File: src/rtl/seg7_pkg.sv
// Shared constants for the seven-segment capture path: segment patterns (active-low,
// a is MSB) and the capture FSM state type.
package seg7_pkg;

  localparam logic [6:0] SEG_0 = 7'b0000001;
  localparam logic [6:0] SEG_1 = 7'b1001111;
  localparam logic [6:0] SEG_2 = 7'b0010010;
  localparam logic [6:0] SEG_3 = 7'b0000110;
  localparam logic [6:0] SEG_4 = 7'b1001100;
  localparam logic [6:0] SEG_5 = 7'b0100100;
  localparam logic [6:0] SEG_6 = 7'b0100000;
  localparam logic [6:0] SEG_7 = 7'b0001111;
  localparam logic [6:0] SEG_8 = 7'b0000000;
  localparam logic [6:0] SEG_9 = 7'b0000100;
  localparam logic [6:0] SEG_A = 7'b0001000;
  localparam logic [6:0] SEG_B = 7'b1100000;
  localparam logic [6:0] SEG_C = 7'b0110001;
  localparam logic [6:0] SEG_D = 7'b1000010;
  localparam logic [6:0] SEG_E = 7'b0110000;
  localparam logic [6:0] SEG_F = 7'b0111000;

  localparam logic [6:0] SEG_BLANK = 7'b1111111;

  typedef enum logic [1:0] {
    ST_IDLE    = 2'd0,
    ST_SETTLE  = 2'd1,
    ST_CAPTURE = 2'd2,
    ST_HOLD    = 2'd3
  } state_e;

endpackage

File: src/rtl/seg7_decode.sv
// Inverse seven-segment decode: active-low segment pattern back to a hex nibble,
// flagging the all-off blank pattern separately from illegal patterns.
module seg7_decode
  import seg7_pkg::*;
(
  input  logic [6:0] seg_n,
  output logic       legal,
  output logic       blank,
  output logic [3:0] val
);

  always_comb begin
    legal = 1'b1;
    blank = 1'b0;
    val   = 4'h0;
    case (seg_n)
      SEG_0:     val = 4'h0;
      SEG_1:     val = 4'h1;
      SEG_2:     val = 4'h2;
      SEG_3:     val = 4'h3;
      SEG_4:     val = 4'h4;
      SEG_5:     val = 4'h5;
      SEG_6:     val = 4'h6;
      SEG_7:     val = 4'h7;
      SEG_8:     val = 4'h8;
      SEG_9:     val = 4'h9;
      SEG_A:     val = 4'hA;
      SEG_B:     val = 4'hB;
      SEG_C:     val = 4'hC;
      SEG_D:     val = 4'hD;
      SEG_E:     val = 4'hE;
      SEG_F:     val = 4'hF;
      SEG_BLANK: begin
        legal = 1'b0;
        blank = 1'b1;
      end
      default:   legal = 1'b0;
    endcase
  end

endmodule

File: src/rtl/seg7_scan_capture.sv
// Captures digits from a multiplexed active-low seven-segment bus once each digit has
// been stable for STABLE_CYCLES samples, storing them in a per-digit register file.
//   state   | meaning
//   IDLE    | no single anode active; waiting for one
//   SETTLE  | counting identical samples of the snapshot
//   CAPTURE | decode snapshot, update register file / pulses
//   HOLD    | snapshot already captured; wait for the bus to change
module seg7_scan_capture
  import seg7_pkg::*;
#(
  parameter  int DIGITS        = 8,
  parameter  int STABLE_CYCLES = 4,
  localparam int IW            = (DIGITS > 1) ? $clog2(DIGITS) : 1
) (
  input  logic                   clk,
  input  logic                   rst,
  input  logic [6:0]             seg_n,
  input  logic [DIGITS-1:0]      an_n,
  input  logic                   clear,
  output logic [DIGITS-1:0][3:0] digits,
  output logic [DIGITS-1:0]      digit_valid,
  output logic                   upd,
  output logic [IW-1:0]          upd_idx,
  output logic [3:0]             upd_val,
  output logic                   err,
  output logic [IW-1:0]          err_idx
);

  localparam int                SW      = DIGITS + 7;
  localparam logic [7:0]        CNT_MAX = 8'(STABLE_CYCLES);
  localparam logic [DIGITS-1:0] ONE_D   = 1;

  logic [SW-1:0]            sync1_q, sync1_d, sync2_q, sync2_d, snap_q, snap_d;
  state_e                   state_q, state_d;
  logic [7:0]               cnt_q, cnt_d, cnt_inc;
  logic [DIGITS-1:0][3:0]   digits_q, digits_d;
  logic [DIGITS-1:0]        valid_q, valid_d;
  logic                     upd_q, upd_d, err_q, err_d;
  logic [IW-1:0]            upd_idx_q, upd_idx_d, err_idx_q, err_idx_d;
  logic [3:0]               upd_val_q, upd_val_d;

  logic [DIGITS-1:0]        s_low;
  logic                     s_single;
  logic [IW-1:0]            snap_idx;
  logic                     dec_legal, dec_blank;
  logic [3:0]               dec_val;

  always_comb begin
    sync1_d = {an_n, seg_n};
    sync2_d = sync1_q;
  end

  // Exactly one anode low: nonzero and a power of two.
  always_comb begin
    s_low    = ~sync2_q[SW-1:7];
    s_single = (s_low != '0) && ((s_low & (s_low - ONE_D)) == '0);
  end

  always_comb begin
    snap_idx = '0;
    for (int i = 0; i < DIGITS; i++) begin
      if (!snap_q[7+i]) snap_idx = IW'(i);
    end
  end

  seg7_decode u_decode (
    .seg_n (snap_q[6:0]),
    .legal (dec_legal),
    .blank (dec_blank),
    .val   (dec_val)
  );

  always_comb begin
    state_d = state_q;
    snap_d  = snap_q;
    cnt_d   = cnt_q;
    cnt_inc = (cnt_q >= CNT_MAX) ? cnt_q : cnt_q + 8'd1;
    case (state_q)
      ST_SETTLE: begin
        if (sync2_q == snap_q) begin
          cnt_d = cnt_inc;
          if (cnt_inc >= CNT_MAX) state_d = ST_CAPTURE;
        end else if (s_single) begin
          snap_d = sync2_q;
          cnt_d  = 8'd1;
        end else begin
          state_d = ST_IDLE;
          cnt_d   = 8'd0;
        end
      end
      ST_CAPTURE: state_d = ST_HOLD;
      ST_IDLE, ST_HOLD: begin
        if (state_q == ST_IDLE || sync2_q != snap_q) begin
          if (s_single) begin
            snap_d  = sync2_q;
            cnt_d   = 8'd1;
            state_d = ST_SETTLE;
          end else begin
            state_d = ST_IDLE;
            cnt_d   = 8'd0;
          end
        end
      end
      default: state_d = ST_IDLE;
    endcase
  end

  // clear overrides a capture landing in the same cycle, pulses included.
  always_comb begin
    digits_d  = digits_q;
    valid_d   = valid_q;
    upd_d     = 1'b0;
    err_d     = 1'b0;
    upd_idx_d = upd_idx_q;
    upd_val_d = upd_val_q;
    err_idx_d = err_idx_q;
    if (clear) begin
      digits_d = '0;
      valid_d  = '0;
    end else if (state_q == ST_CAPTURE) begin
      if (dec_legal) begin
        digits_d[snap_idx] = dec_val;
        valid_d[snap_idx]  = 1'b1;
        upd_d              = 1'b1;
        upd_idx_d          = snap_idx;
        upd_val_d          = dec_val;
      end else begin
        valid_d[snap_idx] = 1'b0;
        if (!dec_blank) begin
          err_d     = 1'b1;
          err_idx_d = snap_idx;
        end
      end
    end
  end

  always_ff @(posedge clk or posedge rst) begin
    if (rst) begin
      sync1_q   <= '1;
      sync2_q   <= '1;
      snap_q    <= '1;
      state_q   <= ST_IDLE;
      cnt_q     <= 8'd0;
      digits_q  <= '0;
      valid_q   <= '0;
      upd_q     <= 1'b0;
      err_q     <= 1'b0;
      upd_idx_q <= '0;
      upd_val_q <= 4'h0;
      err_idx_q <= '0;
    end else begin
      sync1_q   <= sync1_d;
      sync2_q   <= sync2_d;
      snap_q    <= snap_d;
      state_q   <= state_d;
      cnt_q     <= cnt_d;
      digits_q  <= digits_d;
      valid_q   <= valid_d;
      upd_q     <= upd_d;
      err_q     <= err_d;
      upd_idx_q <= upd_idx_d;
      upd_val_q <= upd_val_d;
      err_idx_q <= err_idx_d;
    end
  end

  assign digits      = digits_q;
  assign digit_valid = valid_q;
  assign upd         = upd_q;
  assign err         = err_q;
  assign upd_idx     = upd_idx_q;
  assign upd_val     = upd_val_q;
  assign err_idx     = err_idx_q;

endmodule

File: config.mk
export PLATFORM = asap7
export DESIGN_NAME = seg7_scan_capture
export DESIGN_NICKNAME = d
export VERILOG_FILES = /design/src/rtl/seg7_pkg.sv /design/src/rtl/seg7_decode.sv /design/src/rtl/seg7_scan_capture.sv
export SDC_FILE = /design/constraint.sdc
export NUM_CORES = 1
export LEC_CHECK = 0
export ABC_AREA = 1
export BUFFER_PORTS_ARGS = -buffer_cell BUFx2_ASAP7_75t_R
export CAP_MARGIN = 20
export CORE_MARGIN = 1
export CORE_UTILIZATION = 46
export CORNER = BC
export CTS_CLUSTER_SIZE = 24
export DETAILED_ROUTE_END_ITERATION = 8
export GPL_ROUTABILITY_DRIVEN = 0
export GPL_TIMING_DRIVEN = 0
export MAX_ROUTING_LAYER = M5
export PLACE_DENSITY = 0.69
export SYNTH_ARGS = -nofsm -noshare
export SYNTH_HDL_FRONTEND = slang
export SYNTH_HIERARCHICAL = 1
export SYNTH_MINIMUM_KEEP_SIZE = 0
export SYNTH_SLANG_ARGS = --single-unit
File: constraint.sdc
# times in ps, capacitances in fF
create_clock -name clk -period 420 [get_ports clk]
set_input_delay 84 -clock clk [delete_from_list [all_inputs] [get_ports clk]]
set_output_delay 84 -clock clk [all_outputs]
set_load 10 [all_outputs]
# Word level (Yosys, flattened, before mapping)

Index checks and enable logic that the tools add are counted.

Register bits: 107
Input port bits: 18

Add/sub/neg operators: 2
Reductions and logical operators: 18
Order comparisons: 4
Multiplexer cells: 43
Bitwise operators: 8
Equality and inequality tests: 25

Operators with widths:

| operator                                                               | number |
|---|---|
| 32-bit 2-to-1 mux                                                      | 3 |
| 4-bit one-hot mux with 15 select lines                                 | 1 |
| 8-bit 2-to-1 mux                                                       | 6 |
| 15-bit 2-to-1 mux                                                      | 3 |
| 7-bit by 6-bit == test with 1-bit output (second input constant)       | 5 |
| 7-bit == test (second input constant)                                  | 5 |
| 32-bit bitwise mux                                                     | 1 |
| 15-bit one-hot mux with 2 select lines                                 | 1 |
| 3-bit 2-to-1 mux                                                       | 6 |
| 8-bit bitwise AND                                                      | 2 |
| 8-bit by 3-bit >= comparator with 1-bit output (second input constant) | 2 |
| 8-bit NOT                                                              | 2 |
| 8-bit one-hot mux with 2 select lines                                  | 1 |
| 16-bit OR reduction                                                    | 1 |
| 15-bit == test                                                         | 1 |
| 15-bit inequality test                                                 | 1 |
| 7-bit by 3-bit == test with 1-bit output (second input constant)       | 2 |
| 7-bit by 4-bit == test with 1-bit output (second input constant)       | 2 |
| 1-bit 2-to-1 mux                                                       | 13 |
| 4-bit demux with 3-bit select                                          | 1 |
| 3-bit AND reduction                                                    | 3 |
| 8-bit by 1-bit adder with 8-bit output (second input constant)         | 1 |
| 8-bit logical NOT                                                      | 1 |
| 2-bit 2-to-1 mux                                                       | 4 |
| 23 further kinds                                                       | 32 |

# Logic depth before layout (Yosys ltp)

Gate-level depths: netlist (run 1).

Word-level depth: 16
Depth in mapped cells: 16

# Modules after synthesis

The synthesis (run 1) kept the hierarchy.

By module, submodules not included:

| module            | cells each | area an instance (µm²) | times used |
|---|---|---|---|
| seg7_scan_capture | 524        | 80.511                 | 1 |
| seg7_decode       | 84         | 8.777                  | 1 |

# Least setup slack after synthesis (run 1)

Ideal clock, no wire load.

Path type: register -> register
Start point: reg snap_q[4]
End point: reg upd_idx_q[1] (netlist: upd_idx[1])
Arrival: 291.1 ps
Required time: 414.4 ps
Cell stages (with the launch flop): 15
Slack: 123.2 ps
Period minus slack after synthesis: 296.8 ps
Path buffers: 1
Cell sequence: DFFASRHQNx1 INVx1 INVx3 NAND3x1 NOR2x2 NOR2x1 NAND2x2 NOR2x2 NAND2x2 BUFx2 NAND2x1 NOR2x1 INVx1 NOR2x1 AO21x1

Cells in the longest elaborated chain, start to end: 4
Elaborated cells between the ends (all ways): 19
Classes of those cells: eq/ne: 15; mux: 1; reduce/logical: 3

Ends and longest elaborated chain:

| item                                                             | line                     | text |
|---|---|---|
| from (decl)                                                      | seg7_scan_capture.sv:33  | `logic [SW-1:0] sync1_q, sync1_d, sync2_q, sync2_d, snap_q, snap_d;` |
| from (signal assigned)                                           | seg7_scan_capture.sv:154 | `snap_q <= snap_d;` |
| 7-bit by 1-bit == test with 1-bit output (tied with other cells) | seg7_decode.sv:16        | `case (seg_n)` |
| 16-bit OR reduction (no source line) (*)                         | -                        |  |
| 1-bit 2-to-1 mux (*)                                             | seg7_decode.sv:16        |  |
| net dec_legal                                                    | seg7_scan_capture.sv:45  | `logic dec_legal, dec_blank;` |
| 3-bit AND reduction (no source line) (*)                         | -                        |  |
| to (signal assigned)                                             | seg7_scan_capture.sv:161 | `upd_idx_q <= upd_idx_d;` |
| to (decl)                                                        | seg7_scan_capture.sv:39  | `logic [IW-1:0] upd_idx_q, upd_idx_d, err_idx_q, err_idx_d;` |

The timed path passes the listed nets; every way through them passes the cells marked *.
A chain may end at the register's enable or synchronous reset.

# Final worst setup path (run 1)

Ends and elaborated chain as after synthesis.

==> impl_metrics.yaml, run 1 <==
yosys:
  avgSynthCellArea_um2: 0.147
  synth-seq-area-share: 0.454
  yosysUniqueCellTypes: 35
  synth_area_um2: 89.3
  ys.warnings.count: 33
  synth-seq-cells: 107
  synth_cells: 608
cts:
  clock_latency_ps: 51
  numClockSinks: 107
  path_clk_slew_ps: 24
  cts_tree: "done"
  cts_made_buffers: 9
  cts_hold_buf: 0
  cts_setup_buffers: 0
  cts-resized-gates: 0
  cts-root-buf: "BUFx4"
  cts_max_path_buffers: 2
  h-tree-depth: 3
worst_setup_path:
  crit_top_cell: "NOR2x1"
  crit_required_ps: 466
  slowest_delay_ps: 53
  cp.arrival_ps: 383
  path_class: "register to register"
  cp-start-kind: "register"
  cp_max_fo: 8
  end_kind: "register"
  slowest_stage: "DFFASRHQNx1"
  crit_chain: "INVx1 > INVx3 > NAND3x1 > NOR2x1 > NOR2x1 > NAND2x1 > NOR2x1 > NAND2x2 > BUFx2 > NAND2x1 > NOR2x1 > INVx1 > NOR2x1 > AO21x1"
cells_and_area:
  antenna_cells: 0
  synthToLayoutAreaGrowth_pct: 17.1
  fin_nets: 813
  final_area_um2: 105
  drive_gt1_frac: 0.254
  nFillCells: 975
placed_design:
  pre_cts_slack_ps: 85.8
  post_dp_cell_area_um2: 103
  dp_hpwl_um: 1190
  io_buffer_count: 68
power_and_ir_drop:
  p_clk_frac: 0.262
  seqPwrFrac: 0.354
  cellLeakagePower_uw: 0.0524
  p_sw_uw: 357
  ir_worst_vdd_mv: 3.08
  p_comb_frac: 0.384
  internal_power_uw: 497
  power_density_mw_per_mm2: 8170
  switching_share: 0.418
sta:
  rsz0062_at_grt: "false"
  setup_slack_ps: 82.9
  finClkSkew_ps: 4.57
  setup_viol: 0
  hold_violations: 0
  period_share: 0.803
  relSlewSlack: 0.692
  drv_slew: 0
  tightest_slew_ps: 98.6
  min_period_ps: 337
  fmax_mhz: 2970
die:
  die_height_um: 15.9
  io_pins: 70
  fp-row-count: 51
  die_area_um2: 254
  core-area_um2: 191
  start_util: 0.467
  dieWidth_um: 15.9
routing:
  drt-total-wl_um: 1430
  wl_per_cell_um: 1.58
  drc: 0
  num_vias: 5280
  antenna_left: 0
  via_per_inst: 5.85
  dr.pass1.iters: 4
  drt_iter0_markers: 101
global_routing:
  gr-usage-all-layers: 0.0952
  grt_pass1_vias: 5114
  grt_overflow: 0
  grt_max_degree: 45
  grt_pass1_wl_um: 2390
worst_hold_path:
  hp-class: "register to register"
flow_run:
  maxCapViolCount: 0
status:
  outcome: "finished clean"
-- placed cells by master, fill, tap and decap left out, types with 13 or more instances in the layout --
master	count
NAND3x1	13
BUFx2	74
DFFASRHQNx1	107
AOI21x1	17
AND2x2	16
OAI21x1	38
INVx1	128
NAND2x2	23
NOR2x1	59
AO21x1	23
NAND2x1	59
TIEHIx1	107
XOR2x2	13
-- power groups by stage --
stage	clock, uW	sequential (uW)	combinational, uW
final	224	302	328
after global routing	237	305	344
after CTS	228	303	330
after detailed placement	0	311	329
after global placement	0	312	323
after floorplan	0	309	298
-- path summary, 6_finish.rpt --
path	from	end	slack, ps	cells past startpoint
setup / recovery	snap_q[4]	upd_idx[1]	83	14
setup reg to reg	snap_q[4]	upd_idx[1]	83	14
hold reg to reg	sync1_q[9]	sync2_q[9]	28	1
max in group asynchronous	rst	snap_q[2]	281	3
min in group asynchronous	rst	upd_idx[2]	43	2
hold / removal	sync1_q[9]	sync2_q[9]	28	1
-- cell usage after synthesis --
cell         instances  share of area
NOR3x1               5         0.0090
XNOR2x2              6          0.011
OAI21x1             38          0.050
XOR2x1               2         0.0039
NAND2x1             59          0.058
INVx3                1        0.00082
NAND3x2             10          0.033
BUFx6f               6         0.0098
TIEHIx1              1        0.00049
OA211x2              3         0.0039
AO21x1              23          0.023
NAND2x2             23          0.038
OR4x1                1         0.0011
BUFx2                6         0.0049
NAND3x1             13          0.023
BUFx4f               2         0.0026
BUFx3                1        0.00098
AOI22x1              1         0.0016
DFFASRHQNx1        107           0.45
BUFx12f              2         0.0059
XOR2x2              13          0.023
XNOR2x1              7          0.014
OR2x2                3         0.0029
NOR2x2              12          0.020
AO22x1               4         0.0059
AND3x1              11          0.011
INVx2                5         0.0033
AOI211x1             1         0.0020
AND2x2              16          0.016
INVx1              129          0.063
OA21x2               7         0.0080
NOR2x1              59          0.058
AO32x1              12          0.016
AOI21x1             17          0.022
AND4x1               2         0.0023
-- cells by family (layout without fill, tap and decap cells) --
logic type / Yosys count / in the layout / synth area share
and+or+nand+nor: 214 / 214 / 0.271
DFF: 107 / 107 / 0.454
buffers and inverters: 152 / 238 / 0.0914
AOI/OAI and AO/OA: 106 / 106 / 0.131
other: 1 / 107 / 0.000490
xor gates and xnor gates: 28 / 28 / 0.0518
-- final cells by class --
type,instances,area (um^2),share of cell area
inverter,135,6.04,0.0577
clock inverter,5,0.729,0.00697
timing repair buffer,70,5.60,0.0535
tap,102,2.97,0.0284
buffer,17,2.16,0.0206
sequential,107,40.6,0.388
multi-input combinational,348,40.5,0.387
tie,107,4.68,0.0448
clock buffer,11,1.33,0.0127
-- worst max-delay path: cells and delay by family, from the launching register on --
kind	cells	cell delay, ps
and+or+nand+nor	9	156
buffers and inverters	4	100
DFF	1	53
AOI/OAI and AO/OA	1	18
-- metal layers --
metal	global-route usage	wire [um]	vias up
M7	-	0	-
M6	-	0	0
M5	0.0192	32	0
M4	0.0178	111	36
M3	0.159	754	249
M2	0.159	529	2895
M1	-	-	2100
-- stage by stage --
step	instances	utilization	total power, uW	setup TNS (ps)	hold slack [ps]
floorplan	714	-	607	0	30.8
global placement	884	0.533	635	-3072	30.9
detailed placement	886	0.537	641	0	31.1
CTS	902	0.547	860	0	27.1
global route	902	0.547	885	0	25.0
finish	902	0.547	855	0	28.4
-- registers in the layout, summed over array words and instances (netlist names) --
signal,count
digits,32
sync1_q,15
upd_val,4
err_idx,3
upd,1
err,1
cnt_q,8
snap_q,15
state_q,2
sync2_q,15
digit_valid,8
upd_idx,3
Note: power is estimated with default switching activity, not from simulation.
==> inputs of run 2 (changes only) <==
--- a/config.mk
+++ b/config.mk
@@ -5,7 +5,7 @@
 export SDC_FILE = /design/constraint.sdc
 export NUM_CORES = 1
 export LEC_CHECK = 0
-export ABC_AREA = 1
+export ABC_AREA = 0
 export BUFFER_PORTS_ARGS = -buffer_cell BUFx2_ASAP7_75t_R
 export CAP_MARGIN = 20
 export CORE_MARGIN = 1
@@ -16,7 +16,7 @@
 export GPL_ROUTABILITY_DRIVEN = 0
 export GPL_TIMING_DRIVEN = 0
 export MAX_ROUTING_LAYER = M5
-export PLACE_DENSITY = 0.69
+export PLACE_DENSITY = 0.7
 export SYNTH_ARGS = -nofsm -noshare
 export SYNTH_HDL_FRONTEND = slang
 export SYNTH_HIERARCHICAL = 1
==> constraint.sdc (replaced) <==
# times in ps, capacitances in fF
create_clock -name clk -period 305 [get_ports clk]
set_input_delay 61 -clock clk [delete_from_list [all_inputs] [get_ports clk]]
set_output_delay 61 -clock clk [all_outputs]
set_load 10 [all_outputs]
==> run 2 against run 1 <==
Core utilization rose by 2.5 points. Fmax increased by 15%. Combinational power rose by 34%. Final cell count down 10%. Sequential power grew 44%. Setup slack got worse by 71 ps. Flip-flop and latch count is the same. Design area shrank 11%. Non-clock buffer count up 27. Total power is 38% higher. Synthesized area decreased by 15%. Highest routed layer unchanged.
==> impl_metrics.yaml, run 2 <==
status:
  outcome: "finished clean"
worst_setup_path:
  reg2reg_depth: 13
  slowest_delay_ps: 46
  critPathLaunch: "snap_q[3]"
  cp_max_fo: 8
  cp-start-kind: "register"
  crit_chain: "INVx1 > BUFx6f > AND4x1 > AO31x2 > AO22x2 > OR4x1 > INVx2 > OR3x1 > BUFx6f > OR3x1 > AO211x2 > NAND2x1 > OA211x2"
  cp.arrival_ps: 330
  crit_required_ps: 342
  rr_startpoint: "snap_q[3]"
  end_kind: "register"
  reg2reg_slack_ps: 12
  path_class: "register to register"
  crit_end: "digits[1]"
  reg2reg_to: "digits[1]"
  slowest_stage: "DFFASRHQNx1"
cells_and_area:
  final_cells: 809
  final-seq-area_um2: 40.6
  largest_register_ffs: 32
  multiInputGateArea_um2: 28.5
  synthToLayoutAreaGrowth_pct: 22.6
  fin_nets: 729
  nFillCells: 876
  drive_gt1_frac: 0.338
  layout_common_cells: "DFFASRHQNx1 (107), TIEHIx1 (107), INVx1 (97), BUFx2 (80)"
  final_area_um2: 93.0
  antenna_cells: 0
sta:
  finClkSkew_ps: 3.67
  period_share: 0.962
  fmax_mhz: 3410
  rsz0062_at_grt: "false"
  setup_slack_ps: 11.7
  setup_viol: 0
  tightest_slew_ps: 112
  finalSetupTns_ps: 0
  relSlewSlack: 0.651
  drv_slew: 0
  hold_ws_ps: 7.38
  hold_violations: 0
  min_period_ps: 293
die:
  die_height_um: 14.8
  start_util: 0.467
  die_area_um2: 220
  core-area_um2: 162
  dieWidth_um: 14.8
  io_pins: 70
  fp-row-count: 47
yosys:
  synth_top_area_share: 0.535
  synth-xor-area-share: 0.0363
  synth_comb_area_leader: "compound AO/OA/AOI/OAI gates"
  synth_ff_type: "DFFASRHQNx1"
  synth-seq-cells: 107
  ys_top_cells_by_area: "DFFASRHQNx1 (53%), INVx1 (5.8%), OA211x2 (4.9%)"
  synth_area_um2: 75.9
  synth_compound_area_frac: 0.174
  synth-seq-area-share: 0.535
  synth_cells: 505
  yosys.area.top_type: "DFFASRHQNx1"
  yosysUniqueCellTypes: 38
  synth_fa_ha_area_frac: 0.00173
  postSynth.asyncResetShare: 1.00
  yosys.area_share.simple: 0.162
  ys.warnings.count: 33
  avgSynthCellArea_um2: 0.150
  ys_top_cells_by_count: "DFFASRHQNx1 (107), INVx1 (101), OA211x2 (32), OA21x2 (32), NAND2x1 (31)"
  synth_most_common_cell: "DFFASRHQNx1"
cts:
  h-tree-depth: 3
  cts_made_buffers: 9
  cts_max_path_buffers: 2
  cts_tree: "done"
  path_clk_slew_ps: 23
  cts-root-buf: "BUFx4"
  clock_latency_ps: 50
  numClockSinks: 107
placed_design:
  dp.cells: 776
  pre_cts_slack_ps: -15.6
  post_dp_cell_area_um2: 89.0
  io_buffer_count: 69
  dp_hpwl_um: 1010
flow_run:
  maxCapViolCount: 0
routing:
  wl_per_cell_um: 1.71
  dr.pass1.iters: 4
  drt-total-wl_um: 1380
  via_per_inst: 6.38
  drc: 0
  antenna_left: 0
  num_vias: 5160
  drt_iter0_markers: 278
global_routing:
  grt_max_degree: 54
  gr-usage-all-layers: 0.102
  grt_pass1_vias: 4744
  grt_overflow: 0
  grt_pass1_wl_um: 2290
power_and_ir_drop:
  ir_worst_vdd_mv: 4.08
  power_density_mw_per_mm2: 12700
  cellLeakagePower_uw: 0.0462
worst_hold_path:
  min_path_cells: 1
  hp-class: "input pin to register"
-- run 2: cell count changes after synthesis, moves of 25 or more --
cell,change
OAI21x1,-34
OA211x2,+29
OA21x2,+25
NOR2x1,-42
NAND2x1,-28
INVx1,-28
-- run 2: how the worst min path moves through the flow --
| stage | startpoint | end | slack, ps |
|---|---|---|---|
| after global routing | an_n[7] | sync1_q[14] | 3 |
| after detailed placement | sync1_q[8] | sync2_q[8] | 31 |
| after CTS | seg_n[3] | sync1_q[3] | 5 |
| final | an_n[0] | sync1_q[7] | 7 |
| after global placement | sync1_q[9] | sync2_q[9] | 31 |
| after floorplan | sync1_q[0] | sync2_q[0] | 31 |
-- run 2: metal layers --
metal / routed length, um / GRT usage
M2: 534 / 0.180
M6: 0 / -
M3: 716 / 0.162
M7: 0 / -
M5: 35 / 0.0251
M4: 96 / 0.0166
-- run 2: stage by stage --
stage	util	total power, uW
5_1_grt	0.572	1220
2_1_floorplan	-	786
3_5_place_dp	0.548	839
6_report	0.572	1180
3_3_place_gp	0.544	830
4_1_cts	0.571	1180
-- run 2: final cells by class --
type                    count  area share
well taps                  94      0.0295
multi-input cells         269       0.307
repair buffers             90      0.0801
tie cells                 107      0.0503
clock inverters             4     0.00627
clock buffers              11      0.0149
inverters                 103      0.0497
flip-flops and latches    107       0.436
plain buffers              24      0.0259
-- run 2: cells by family (layout without fill, tap and decap cells) --
family,count (synthesis),after routing
AO/OA/AOI/OAI,119,119
XOR/XNOR,17,17
adder cells (fa/ha/maj),1,1
buffers and inverters,128,232
flip-flops,107,107
other,1,107
AND/OR/NAND/NOR,132,132
-- run 2: repair_timing --
action,CTS,global route
hold buffers,0,0
gates resized for setup,5,1
setup buffers,15,4
setup endpoints to repair,25,11
pin swaps,2,7
-- run 2: worst max-delay path, delay by kind of cell, from the launching register on --
kind,cells,cell delay [ps]
simple gates,5,99
buf+inv,4,50
compound gates,4,83
flops,1,46
-- run 2: power breakdown --
part	switching, uW	leakage [uW]	internal [uW]	total (uW)
clock network	178	0.00143	125	303
registers	32.9	0.0116	403	436
logic	233	0.0332	206	439
==> inputs of run 3 (changes only) <==
--- a/config.mk
+++ b/config.mk
@@ -17,6 +17,7 @@
 export GPL_TIMING_DRIVEN = 0
 export MAX_ROUTING_LAYER = M5
 export PLACE_DENSITY = 0.7
+export SETUP_SLACK_MARGIN = 40.0
 export SYNTH_ARGS = -nofsm -noshare
 export SYNTH_HDL_FRONTEND = slang
 export SYNTH_HIERARCHICAL = 1
==> constraint.sdc (replaced) <==
# times in ps, capacitances in fF
create_clock -name clk -period 305 [get_ports clk]
set_input_delay 15.25 -clock clk [delete_from_list [all_inputs] [get_ports clk]]
set_output_delay 15.25 -clock clk [all_outputs]
set_load 10 [all_outputs]
==> run 3 against run 2 <==
Non-clock buffer count rose by 75. First-iteration DRC count decreased by 27%. Final cell count grew 9.5%. Die area unchanged. Hold slack got worse by 0.16 ps. Global-route usage is 0.42 points higher. Critical path depth rose by 1. Sequential share of layout area shrank 3.1 points. Critical path type unchanged. Critical endpoint is now digits[2].
==> impl_metrics.yaml, run 3 (synthesis results as in run 2) <==
die:
  die_height_um: 14.8
  dieWidth_um: 14.8
  die_area_um2: 220
  core-area_um2: 162
  start_util: 0.467
  io_pins: 70
  fp-row-count: 47
global_routing:
  grt_max_degree: 50
  gr-usage-all-layers: 0.106
  grt_pass1_vias: 5064
  grt_pass1_wl_um: 2410
  grt_overflow: 0
worst_setup_path:
  rr_startpoint: "snap_q[2]"
  reg2reg_to: "digits[2]"
  path_class: "register to register"
  cp.arrival_ps: 333
  cp_max_fo: 9
  reg2reg_slack_ps: 8
  cp-start-kind: "register"
  end_kind: "register"
  crit_required_ps: 341
  reg2reg_depth: 14
worst_hold_path:
  hp-class: "input pin to asynchronous set/reset pin"
power_and_ir_drop:
  cellLeakagePower_uw: 0.0526
  p_comb_frac: 0.405
  seqPwrFrac: 0.349
  p_clk_frac: 0.246
  internal_power_uw: 797
  ir_worst_vdd_mv: 4.18
  power_density_mw_per_mm2: 12500
  p_sw_uw: 451
  switching_share: 0.361
cells_and_area:
  nFillCells: 855
  fin_nets: 805
  drive_gt1_frac: 0.415
  antenna_cells: 0
  layout_common_cells: "BUFx2 (141), DFFASRHQNx1 (107), TIEHIx1 (107), INVx1 (95)"
  fin_util: 0.616
  synthToLayoutAreaGrowth_pct: 31.8
  final_common_cell: "BUFx2"
  largest_register_ffs: 32
  final_cells: 886
  final_area_um2: 100
sta:
  drv_slew: 0
  setup_viol: 0
  hold_violations: 0
  tightest_slew_ps: 77.2
  fmax_mhz: 3360
  finClkSkew_ps: 3.90
  period_share: 0.975
  min_period_ps: 297
  relSlewSlack: 0.759
  setup_slack_ps: 7.53
  rsz0062_at_grt: "true"
cts:
  cts-root-buf: "BUFx4"
  numClockSinks: 107
  cts_max_path_buffers: 2
  cts_made_buffers: 9
  clock_latency_ps: 50
  path_clk_slew_ps: 22
  cts_tree: "done"
  h-tree-depth: 3
routing:
  via_per_inst: 6.03
  wl_per_cell_um: 1.63
  dr.pass1.iters: 3
  drc: 0
  antenna_left: 0
  drt-total-wl_um: 1440
  drt_iter0_markers: 204
  num_vias: 5344
placed_design:
  io_buffer_count: 69
  post_dp_cell_area_um2: 89.3
  pre_cts_slack_ps: -17.8
  dp.cells: 776
  dp_hpwl_um: 1020
status:
  outcome: "finished clean"
flow_run:
  maxCapViolCount: 0
-- run 3: routing by layer --
layer	track usage	wire length, um	share of wire	up-vias
M1	-	-	-	2105
M2	0.181	529	0.37	2926
M3	0.175	761	0.53	280
M4	0.0199	121	0.084	33
M5	0.0220	31	0.021	0
M6	-	0	0	0
M7	-	0	0	-
-- run 3: area by class of cell --
cell class / count / area [um^2] / area share
clock buffer: 13 / 1.63 / 0.0163
buffer: 25 / 2.92 / 0.0292
tie: 107 / 4.68 / 0.0468
multi-input combinational: 269 / 29.2 / 0.292
sequential: 107 / 40.6 / 0.406
timing repair buffer: 164 / 13.3 / 0.133
timing repair inverter: 1 / 0.0875 / 0.000875
tap: 94 / 2.74 / 0.0274
inverter: 103 / 4.71 / 0.0471
clock inverter: 3 / 0.219 / 0.00219
-- run 3: worst max-delay path by stage --
| stage | start | to | slack (ps) | cells after the start |
|---|---|---|---|---|
| final | snap_q[2] | digits[2] | 8 | 14 |
| after global routing | snap_q[3] | digits[2] | -0.4 | 14 |
| after CTS | snap_q[3] | digits[2] | 9 | 14 |
| after detailed placement | snap_q[3] | digits[2] | -18 | 14 |
| after global placement | snap_q[3] | digits[2] | -14 | 14 |
| after floorplan | snap_q[3] | digits[2] | 2 | 14 |
-- run 3: power by group through the flow --
stage,logic (uW),clock network (uW),registers [uW]
4_1_cts,475,311,437
2_1_floorplan,339,0,449
3_3_place_gp,377,0,454
3_5_place_dp,387,0,454
6_report,505,307,436
5_1_grt,525,326,439
-- run 3: critical path: stages, from the launching register on --
cell         delay, ps
DFFASRHQNx1         45
INVx1               11
BUFx6f              16
AND4x1              27
AO31x2              20
AO22x2              16
OR4x1               14
BUFx6f              13
INVx3                4
OR3x1               20
BUFx6f              15
OR3x1               21
AO211x2             27
NAND2x1             11
OA211x2             20
-- run 3: repair_timing --
item | CTS | global route
hold endpoints to repair | 28 | 0
gates cloned | 1 | 1
hold buffers | 64 | 0
pin swaps | 9 | 22
setup buffers | 22 | 6
gates resized for setup | 19 | 19
endpoints found under the setup margin | 42 | 50
-- run 3: through the flow --
| stage | hold WS, ps | TNS (ps) | total power [uW] |
|---|---|---|---|
| 6_report | 7.22 | 0 | 1250 |
| 5_1_grt | 6.36 | -0.585 | 1290 |
| 4_1_cts | 6.68 | 0 | 1220 |
| 3_5_place_dp | 16.4 | -123 | 841 |
| 3_3_place_gp | 16.3 | -91.3 | 831 |
| 2_1_floorplan | 5.28 | 0 | 789 |
